<file path="src/rtl/matvec_pkg.sv">
// Shared types and helpers for the matrix-vector engine.
// Holds the result-writer state encoding and the 64-bit result packing function.
package matvec_pkg;

    typedef enum logic [1:0] {
        S_IDLE,
        S_WRITE,
        S_DONE
    } wr_state_t;

    localparam int NUM_ROWS  = 8;
    localparam int RESULT_W  = 24;
    localparam int MM_DATA_W = 64;

    // Two results per bus word: lo in bits [31:0], hi in bits [63:32].
    function automatic logic [MM_DATA_W-1:0] pack_word(input logic [31:0] lo,
                                                       input logic [31:0] hi);
        return {hi, lo};
    endfunction

endpackage

</file>
<file path="src/rtl/result_writer_if.sv">
// Avalon-MM write-master bundle between the result writer and memory.
// Waitrequest is the only slave-driven signal; everything else comes from the master.
interface result_writer_if;
    import matvec_pkg::*;

    logic [31:0]          address;
    logic                 write;
    logic [MM_DATA_W-1:0] writedata;
    logic [7:0]           byteenable;
    logic                 waitrequest;

    modport master (
        output address,
        output write,
        output writedata,
        output byteenable,
        input  waitrequest
    );

    modport slave (
        input  address,
        input  write,
        input  writedata,
        input  byteenable,
        output waitrequest
    );

endinterface

</file>
<file path="src/rtl/result_writer.sv">
// Purpose: snapshot NUM_RESULTS results on start and write them out as packed 64-bit Avalon-MM words.
// Latency: start at cycle 0 -> writes in cycles 1..NUM_RESULTS/2, done pulse the cycle after the last accept.
// Backpressure: mm waitrequest freezes address/data in place; each stalled cycle adds one cycle.
module result_writer #(
    parameter int          NUM_RESULTS = 8,
    parameter int          RESULT_W    = 24,
    parameter logic [31:0] BASE_ADDR   = 32'h100,
    parameter logic [31:0] ADDR_STRIDE = 32'd1,
    localparam int         CNT_W       = $clog2(NUM_RESULTS / 2 + 1)
) (
    input  logic                clk,
    input  logic                rst_n,
    input  logic                start,
    input  logic [RESULT_W-1:0] c_in [0:NUM_RESULTS-1],
    result_writer_if.master     mm,
    output logic                busy,
    output logic                done,
    output logic [CNT_W-1:0]    words_written
);

    localparam int NUM_WORDS = NUM_RESULTS / 2;
    localparam int IDX_W     = (NUM_WORDS > 1) ? $clog2(NUM_WORDS) : 1;
    localparam logic [IDX_W-1:0] LAST_IDX = IDX_W'(NUM_WORDS - 1);

    matvec_pkg::wr_state_t state;
    logic [IDX_W-1:0]      idx;
    logic [RESULT_W-1:0]   cap [0:NUM_RESULTS-1];

    logic [IDX_W-1:0]                 nxt_idx;
    logic [IDX_W:0]                   sel_lo;
    logic [IDX_W:0]                   sel_hi;
    logic [matvec_pkg::MM_DATA_W-1:0] first_word;
    logic [matvec_pkg::MM_DATA_W-1:0] nxt_word;

    // The following word is pre-computed so an accepted write can be replaced without a bubble.
    always_comb begin
        nxt_idx    = idx + 1'b1;
        sel_lo     = {nxt_idx, 1'b0};
        sel_hi     = {nxt_idx, 1'b1};
        first_word = matvec_pkg::pack_word(32'(c_in[0]), 32'(c_in[1]));
        nxt_word   = matvec_pkg::pack_word(32'(cap[sel_lo]), 32'(cap[sel_hi]));
    end

    always_ff @(posedge clk or negedge rst_n) begin
        if (!rst_n) begin
            state         <= matvec_pkg::S_IDLE;
            idx           <= '0;
            busy          <= 1'b0;
            done          <= 1'b0;
            words_written <= '0;
            mm.address    <= '0;
            mm.write      <= 1'b0;
            mm.writedata  <= '0;
            mm.byteenable <= '0;
            for (int i = 0; i < NUM_RESULTS; i++) begin
                cap[i] <= '0;
            end
        end else begin
            case (state)
                matvec_pkg::S_IDLE: begin
                    done <= 1'b0;
                    if (start) begin
                        cap           <= c_in;
                        idx           <= '0;
                        words_written <= '0;
                        busy          <= 1'b1;
                        mm.write      <= 1'b1;
                        mm.address    <= BASE_ADDR;
                        mm.writedata  <= first_word;
                        mm.byteenable <= 8'hFF;
                        state         <= matvec_pkg::S_WRITE;
                    end
                end
                matvec_pkg::S_WRITE: begin
                    if (!mm.waitrequest) begin
                        words_written <= words_written + 1'b1;
                        if (idx == LAST_IDX) begin
                            mm.write      <= 1'b0;
                            mm.byteenable <= 8'h00;
                            done          <= 1'b1;
                            state         <= matvec_pkg::S_DONE;
                        end else begin
                            idx          <= nxt_idx;
                            mm.address   <= mm.address + ADDR_STRIDE;
                            mm.writedata <= nxt_word;
                        end
                    end
                end
                matvec_pkg::S_DONE: begin
                    // start is deliberately not looked at here.
                    done  <= 1'b0;
                    busy  <= 1'b0;
                    state <= matvec_pkg::S_IDLE;
                end
                default: begin
                    state <= matvec_pkg::S_IDLE;
                end
            endcase
        end
    end

endmodule

</file>
<file path="src/flat_wrapper.sv">
// flat-port wrapper written by rule: the top's interface ports become plain ports
module result_writer_flat 
#(
    parameter int          NUM_RESULTS = 8,
    parameter int          RESULT_W    = 24,
    parameter logic [31:0] BASE_ADDR   = 32'h100,
    parameter logic [31:0] ADDR_STRIDE = 32'd1,
    localparam int         CNT_W       = $clog2(NUM_RESULTS / 2 + 1)
)
  (clk, rst_n, start, c_in, busy, done, words_written, mm_address, mm_write, mm_writedata, mm_byteenable, mm_waitrequest);
  result_writer_if mm_i ();
  input  logic clk;
  input  logic rst_n;
  input  logic start;
  input  logic [RESULT_W-1:0] c_in[0:NUM_RESULTS-1];
  output logic busy;
  output logic done;
  output logic [CNT_W-1:0] words_written;
  output wire logic [$bits(mm_i.address)-1:0] mm_address;
  output wire logic [$bits(mm_i.write)-1:0] mm_write;
  output wire logic [$bits(mm_i.writedata)-1:0] mm_writedata;
  output wire logic [$bits(mm_i.byteenable)-1:0] mm_byteenable;
  input wire logic [$bits(mm_i.waitrequest)-1:0] mm_waitrequest;
  assign mm_address = mm_i.address;
  assign mm_write = mm_i.write;
  assign mm_writedata = mm_i.writedata;
  assign mm_byteenable = mm_i.byteenable;
  assign mm_i.waitrequest = mm_waitrequest;
  result_writer #(.NUM_RESULTS(NUM_RESULTS), .RESULT_W(RESULT_W), .BASE_ADDR(BASE_ADDR), .ADDR_STRIDE(ADDR_STRIDE)) u_core (.clk(clk), .rst_n(rst_n), .start(start), .c_in(c_in), .mm(mm_i), .busy(busy), .done(done), .words_written(words_written));
endmodule
</file>
<file path="config.mk">
export PLATFORM = ihp-sg13g2
export DESIGN_NAME = result_writer_flat
export DESIGN_NICKNAME = d
export VERILOG_FILES = /design/src/rtl/matvec_pkg.sv /design/src/rtl/result_writer_if.sv /design/src/rtl/result_writer.sv /design/src/flat_wrapper.sv
export SDC_FILE = /design/constraint.sdc
export NUM_CORES = 1
export LEC_CHECK = 0
export ABC_CLOCK_PERIOD_IN_PS = 1710
export BUFFER_PORTS_ARGS = -buffer_cell sg13g2_buf_2
export CAP_MARGIN = 20
export CORE_MARGIN = 22
export CORE_UTILIZATION = 55
export CTS_CLUSTER_SIZE = 7
export DETAILED_ROUTE_END_ITERATION = 8
export PLACE_DENSITY_LB_ADDON = 0.3
export SYNTH_ARGS = -nofsm -noshare
export SYNTH_HDL_FRONTEND = slang
export SYNTH_SLANG_ARGS = --single-unit
</file>
<file path="constraint.sdc">
create_clock -name clk -period 1.71 [get_ports clk]
set_input_delay 0.171 -clock clk [delete_from_list [all_inputs] [get_ports clk]]
set_output_delay 0.171 -clock clk [all_outputs]
set_load 0.02 [all_outputs]
</file>
# Word level (Yosys, flattened, before mapping)
# Index checks and enable logic that the tools add are counted.
[word_totals] ff_bits=306 input_bits=196 out_inout_bits=110 wordCells=80
[classes] eq_ne=7 bitwise=2 addsub=3 order_cmp=2 n_reduce_logical=12 n_mux=37
[op_table] cell="two-way mux 64 bit" n=3
[op_table] cell="binary-select mux 24 bit (select 3 bit)" n=2
[op_table] cell="case mux 64 bit (2 select lines)" n=1
[op_table] cell="two-way mux 24 bit" n=4
[op_table] cell="two-way mux 32 bit" n=3
[op_table] cell="case mux 32 bit (2 select lines)" n=1
[op_table] cell="adder 32 x 1 -> 32 bit (second input constant)" n=1
[op_table] cell="two-way mux 8 bit" n=3
[op_table] cell="case mux 8 bit (2 select lines)" n=1
[op_table] cell="two-way mux 2 bit" n=6
[op_table] cell="AND reduction 3 bit" n=3
[op_table] cell=">= comparator 4 bit (second input constant)" n=2
[op_table] cell="inverter 3 -> 4 bit" n=2
[op_table] cell="case mux 2 bit (2 select lines)" n=2
[op_table] cell="AND reduction 4 bit" n=2
[op_table] cell="two-way mux 3 bit" n=2
[op_table] cell="inequality test 2 bit (second input constant)" n=3
[op_table] cell="case mux 1 bit (2 select lines)" n=3
[op_table] cell="case mux 3 bit (2 select lines)" n=1
[op_table] cell="nonzero test 2 bit" n=3
[op_table] cell="two-way mux 1 bit" n=5
[op_table] cell="equality test 2 bit (second input constant)" n=2
[op_table] cell="AND reduction 2 bit" n=2
[op_table] cell="adder 3 x 1 -> 3 bit (second input constant)" n=1
[op_table] cell="5 further kinds" n=5

# Logic depth before layout (Yosys ltp)
# Gate-level depths: netlist (run 1).
[depth] ltp_word=8 depth_mapped=9 mapped_depth_nobuf=5

# Worst setup path after synthesis (run 1)
# OpenSTA, ideal clock, no wires.
[synth_path] kind="register to register" startpoint="register u_core.mm.address[8] (netlist name)" endpoint="register u_core.mm.address[25] (netlist name)" setup_time_ps=122 n_path_buf=4 arrival_time_ps=1288 required_time_ps=1588 stages_incl_launch_ff=10 period_less_slack_ps=1410 path_slack_ps=300 path_cell_list="dfrbpq_1 and4_1 buf_8 nand4_1 buf_4 or2_1 buf_8 buf_16 nor4_2 mux2_1"
[synth_between] elab_chain_cells=4
[synth_lines] element="adder 32 x 1 -> 32 bit" line_no="result_writer.sv:84" rtl="mm.address <= mm.address + ADDR_STRIDE;"
[synth_lines] element="two-way mux 32 bit" line_no="result_writer.sv:77" rtl="if (idx == LAST_IDX) begin"
[synth_lines] element="two-way mux 32 bit" line_no="result_writer.sv:75" rtl="if (!mm.waitrequest) begin"
[synth_lines] element="case mux 32 bit (2 select lines)" line_no="result_writer.sv:59" rtl="case (state)"
# No other way between the ends. The select of a mux whose other input is x is not followed.
# A chain may end at the register's enable or synchronous reset.

# Final worst setup path (run 1)
[layout_path] startpoint="register u_core.mm.address[8] (netlist name)" endpoint="register u_core.mm.address[27] (netlist name)"
[layout_between] elab_chain_cells=4
[layout_lines] element="adder 32 x 1 -> 32 bit" line_no="result_writer.sv:84"
[layout_lines] element="two-way mux 32 bit" line_no="result_writer.sv:77"
[layout_lines] element="two-way mux 32 bit" line_no="result_writer.sv:75"
[layout_lines] element="case mux 32 bit (2 select lines)" line_no="result_writer.sv:59"
# No other way between the ends. The select of a mux whose other input is x is not followed.

==> metrics, run 1 <==
RSZ-0062 raised after global routing=false; CORE AREA=between 40000 and 50000 um2; CTS Buffer Depth=3; Critical Path Start=u_core.mm.address[8]; Ys Warns=1; most common cell after layout, fill and taps aside=buf_2; vias in the first global route=approximately 9600; Placer Congestion=approximately 0.58; row count=54; WL Metal3=21.95 mm; sinks on the clock net=about 280; status=completed; pins over their fanout limit=0; Routed WL=between 40 and 50 mm; total global routing overflow=0; post-route Metal2 wirelength=approximately 25 mm; mapped cell area=about 23000 um2; most frequent cells in the layout=buf_2 (319), dfrbpq_1 (282), mux2_1 (216), buf_1 (122), inv_1 (69); Area growth, synth to finish=23.93%; reg-to-reg endpoint=u_core.mm.address[27]; CP arrival=between 1.5 and 2 ns; cell count after synthesis=about 970; Max Freq=660.7 MHz; die width=approximately 250 um; htree depth=3; setup tns final=0 ns; Min-Delay Startpoint=c_in[64]; Simple-Gate Fraction of Synth Area=under 10%; TritonRoute pass-1 iters=4; flop2flop setup slack=approximately 0.20 ns; via/cell ratio=around 6.3; Slew HR=a little over four fifths; vias=around 8800; hold_buf cts=0; placed cell count=around 1300; Die Span Y=250.4 um; die area=62690 um2; # DRC=0; register area=about 14000 um2; Setup Fix Bufs, Post-CTS=0; initial core utilization=around 56%; Multi-input gate area=approximately 8300 um2; share of layout cells above drive strength 1=between 20 and 30%; Clock Pin Slew Worst Setup and Hold Paths=about 0.02 ns; Worst Tran Pin Value=approximately 0.39 ns; worst skew pair latency=between 0.3 and 0.4 ns; antenna violations before repair=0; complex-gate fraction of the synthesized area=5.453%; top post-synthesis cells by area=dfrbpq_1 (59%), mux2_1 (17%), mux4_1 (7.8%); largest family of logic cells by synthesized area=multiplexers; Tap Count=0; reg2reg start=u_core.mm.address[8]; Synth Flop Type=dfrbpq_1; FF+latch count, synth=around 280; CP startpoint kind=flip-flop; Antenna Nets Post-Route=0; worst min-delay path class=input pin to flip-flop; Reg2Reg Depth=7; CP Class=flip-flop to flip-flop; wire length per cell=~34 um; Post-Syn Area per Cell=about 24 um2; Final Max Slew Viols=0; multiplexer share of the synthesized area=24.54%; maximum VDD drop=around 11 mV; CP Capture Type=flip-flop; Yosys cell types=33; Leak=about 1100 nW; Fillers=between 1500 and 2000; Hold EP=u_core.cap[64]; # setup viols final=0; Seq/Total Area, Yosys=between 50% and 60%; CP Max Fanout=8; Max Cap Viol=0; Yosys top cell by area=dfrbpq_1; HPWL after DPL=between 30 and 40 mm; Final Non-Filler Cells=between 1000 and 1500; routed length on Metal4=800 um; Port Buffers=289; post_cts resized=0; I/O pin count=around 310; largest net degree at the start of global routing=9; Worst Clk Skew=roughly 0.006 ns; Nets=between 1500 and 2000; XOR/XNOR share of the synthesized area=0%; CP required=about 1.9 ns; global-route wire length before repair=71.81 mm; Hold Path Depth=2; Total GRT Usage=10.00%; PwrDens=945.9 nW/um2; Hold Vio Cnt, Final=0; CTS tree=built; Tcrit/Tclk final=~89%; min Tclk post-route=1.513 ns; top cell type's share of synthesized area=approximately three fifths; clk root buf=buf_8; DRT iter0 DRCs=roughly 330; Inserted Clock Buffers=50; n_diodes=0
[cell usage after synthesis, drive strengths merged, types with 3 or more instances]
library cell and number:
dfrbpq 282, mux2 216, buf 97, inv 69, o21ai 62, a22oi 54, mux4 48, nor2 30
nor2b 19, nor3 15, nand2 14, nor4 12, a21oi 10, nand3 7, nand4 6, or2 6
and2 4, nand2b 4, nand3b 4, a21o 3
[area by class of cell]
| class | instances | share of cell area (%) |
|---|---|---|
| Inverter | 69 | 1.294 |
| Sequential cell | 282 | 47.59 |
| Timing Repair Buffer | 452 | 13.79 |
| Multi-Input combinational cell | 520 | 28.54 |
| Tie cell | 16 | 0.4000 |
| Clock buffer | 58 | 8.388 |
[sequential cells by signal, summed over array words and instances, names as in the netlist]
| name | count |
|---|---|
| u_core.busy | 1 |
| u_core.cap | 192 |
| u_core.done | 1 |
| u_core.idx | 2 |
| u_core.mm.address | 32 |
| u_core.mm.byteenable | 1 |
| u_core.mm.writedata | 48 |
| u_core.state | 2 |
| u_core.words_written | 3 |
[per-stage QoR]
stage | hold WS [ns] | total power [mW] | cell area, um2 | setup WS (ns) | utilization [%]
global placement | 0.2877 | 20.76 | 26590 | 0.3021 | 63.27
finish | 0.04509 | 27.46 | 29030 | 0.1966 | 69.06
detailed placement | 0.2876 | 20.95 | 26590 | 0.2115 | 63.27
global route | 0.005938 | 28.51 | 29030 | 0.1012 | 69.06
CTS | 0.01550 | 27.56 | 29030 | 0.1915 | 69.06
floorplan | 0.2680 | 18.78 | 23530 | 0.3002 | -
[critical path, cell delays in order, from the launching register on]
cell,delay (ns)
dfrbpq_1,0.23
and4_1,0.24
nand4_1,0.18
or2_1,0.20
buf_2,0.16
buf_1,0.11
nor4_1,0.16
a21o_1,0.12
[logic make-up after synthesis]
family	count (synthesis)
flops	282
buf+inv	166
other cells	1
compound gates	129
simple gates	127
mux	264
[how the worst max path moves through the flow]
stage	endpoint	cells past startpoint	slack, ns
floorplan	u_core.mm.address[25]	9	0.30
global placement	u_core.mm.address[26]	6	0.30
detailed placement	u_core.mm.address[27]	7	0.21
CTS	u_core.mm.address[27]	7	0.19
global route	u_core.mm.address[27]	7	0.10
finish	u_core.mm.address[27]	7	0.20
[report_power, final]
group	switching [mW]	internal (mW)
registers	1.11	13.0
clock network	2.05	4.52
logic	2.93	3.85
[per-layer routing]
metal / share of wire (%) / vias up / track usage [%]
Metal1: - / 4575 / -
Metal2: 53 / 4061 / 24.65
Metal3: 46 / 121 / 16.14
Metal4: 1.7 / 4 / 0.1339
Metal5: 0.017 / - / 0
(Power assumes the default switching activity.)
==> inputs of run 2 (changes only) <==
- CORE_UTILIZATION: 55 -> 30
==> run 2 against run 1 <==
Sequential power barely moved. Worst setup slack improved by 0.055 ns. Via count fell by 1.1%. Largest power group unchanged. Critical endpoint is now u_core.mm.address[21]. First-iteration DRC count fell by 2.1%. Clock skew rose by 0.0027 ns. Die area rose by 67%. Routed wire length rose by 10%. Worst hold slack improved by 0.041 ns.
==> metrics, run 2 (synthesis gave the netlist of run 1 again) <==
status=completed (unchanged); Placer Congestion=0.5570 (was 0.5796); maximum VDD drop=9.877 mV (was 10.59 mV); # setup viols final=0 (unchanged); setup tns final=0 ns (unchanged); HPWL after DPL=42.16 mm (was 38.32 mm); Max Freq=685.7 MHz (was 660.7 MHz); CTS tree=built (unchanged); row count=73 (was 54); Area growth, synth to finish=25.24% (was 23.93%); vias in the first global route=9826 (was 9599); Die Span Y=323.4 um (was 250.4 um); Port Buffers=289 (unchanged); CP arrival=1.62 ns (was 1.70 ns); pins over their fanout limit=0 (unchanged); Inserted Clock Buffers=50 (unchanged); final core utilization=38.12% (was 69.06%); CP Capture Type=flip-flop (unchanged); I/O pin count=306 (unchanged); PwrDens=958.2 nW/um2 (was 945.9 nW/um2); sinks on the clock net=282 (unchanged); largest net degree at the start of global routing=9 (unchanged); Tap Count=0 (unchanged); Slew HR=81.80% (was 84.54%); Fillers=4652 (was 1758); antenna violations before repair=0 (unchanged); die area=104600 um2 (was 62690 um2); via/cell ratio=6.175 (was 6.271); CP startpoint kind=flip-flop (unchanged); Final Max Slew Viols=0 (unchanged); htree depth=3 (unchanged); post_cts resized=0 (unchanged); Worst Tran Pin Value=0.4564 ns (was 0.3877 ns); CP Max Fanout=8 (unchanged); Antenna Nets Post-Route=0 (unchanged); most common cell after layout, fill and taps aside=buf_2 (unchanged); min Tclk post-route=1.458 ns (was 1.513 ns); Routed WL=53.04 mm (was 48.09 mm); CTS Buffer Depth=3 (unchanged); total global routing overflow=0 (unchanged); Clock Pin Slew Worst Setup and Hold Paths=0.02 ns (about the same); clk root buf=buf_16 (was buf_8); Tcrit/Tclk final=85.29% (was 88.51%); biggest regs=u_core.cap x192, u_core.mm.writedata x48, u_core.mm.address x32 (unchanged); max reg flops=192 (unchanged); Nets=1593 (was 1587); # DRC=0 (unchanged); Worst Clk Skew=0.008574 ns (was 0.005876 ns); RSZ-0062 raised after global routing=false (unchanged); DRT iter0 DRCs=320 (was 327); CORE AREA=76950 um2 (was 42030 um2); n_diodes=0 (unchanged); die width=323.4 um (was 250.4 um); Hold Vio Cnt, Final=0 (unchanged); TritonRoute pass-1 iters=5 (was 4); CP required=1.87 ns (was 1.90 ns); worst min-delay path class=input pin to flip-flop (unchanged); Total GRT Usage=6.542% (was 10.00%); share of layout cells above drive strength 1=29.01% (was 28.78%); Max Cap Viol=0 (unchanged); most frequent cells in the layout=buf_2 (320), dfrbpq_1 (282), mux2_1 (216), buf_1 (123), inv_1 (69) (was buf_2 (319), dfrbpq_1 (282), mux2_1 (216), buf_1 (122), inv_1 (69)); CP Class=flip-flop to flip-flop (unchanged); WHS=0.08579 ns (was 0.04509 ns); Biggest register=u_core.cap (unchanged); vias=8663 (was 8761); initial core utilization=30.44% (was 55.73%); wire length per cell=37.80 um (was 34.42 um); Setup Fix Bufs, Post-CTS=0 (unchanged); global-route wire length before repair=76.27 mm (was 71.81 mm); Leak=3201 nW (was 1070 nW); worst skew pair latency=0.28 ns (was 0.31 ns); hold_buf cts=0 (unchanged)
==> run 2: area by class of cell <==
class | instances | area, um2 | area share, %
flip-flops and latches | 282 | 13810 | 47.09
inverters | 69 | 375.6 | 1.280
tie cells | 16 | 116.1 | 0.3958
multi-input cells | 520 | 8285 | 28.24
clock buffers | 58 | 2631 | 8.968
repair buffers | 458 | 4113 | 14.02
==> run 2: power breakdown <==
group	total [mW]	internal [mW]	switching, mW
Clock	7.12	4.92	2.20
Combinational	6.94	3.93	3.01
Sequential	14.1	13.0	1.06
Total	28.1	21.8	6.26
==> run 2: per-layer routing <==
metal,GRT usage (%),routed length (um),vias to the layer above
Metal3,11.53,25580,41
Metal2,14.92,27120,4023
Metal5,0,2,-
Metal4,0.02889,332,2
Metal1,-,-,4597
==> run 2: final timing paths <==
| kind | startpoint | end | slack (ns) | depth (start not counted) |
|---|---|---|---|---|
| worst max-delay path | u_core.mm.address[8] | u_core.mm.address[21] | 0.25 | 6 |
| worst min register to register | u_core.mm.writedata[36] | u_core.mm.writedata[36] | 0.29 | 2 |
| max in group asynchronous | rst_n | u_core.mm.writedata[48] | 0.95 | 4 |
| worst max register to register | u_core.mm.address[8] | u_core.mm.address[21] | 0.25 | 6 |
| min in group asynchronous | rst_n | u_core.cap[133] | 0.15 | 1 |
| worst min-delay path | c_in[121] | u_core.cap[121] | 0.09 | 2 |
==> run 2: worst max-delay path: stages (launching register included) <==
cell and delay (ns):
dfrbpq_1 0.23, and4_1 0.24, nand4_1 0.16, or2_1 0.26, buf_1 0.15, nor4_2 0.12, mux2_1 0.19
==> run 2: metrics by stage <==
stage | setup WS [ns] | power (mW) | instances | area, um2
2_1_floorplan | 0.3002 | 18.78 | 984 | 23530
3_3_place_gp | 0.2197 | 21.05 | 1345 | 26700
3_5_place_dp | 0.2170 | 21.15 | 1345 | 26700
4_1_cts | 0.1784 | 28.36 | 1403 | 29340
5_1_grt | 0.06762 | 29.31 | 1403 | 29340
6_report | 0.2516 | 28.11 | 1403 | 29340
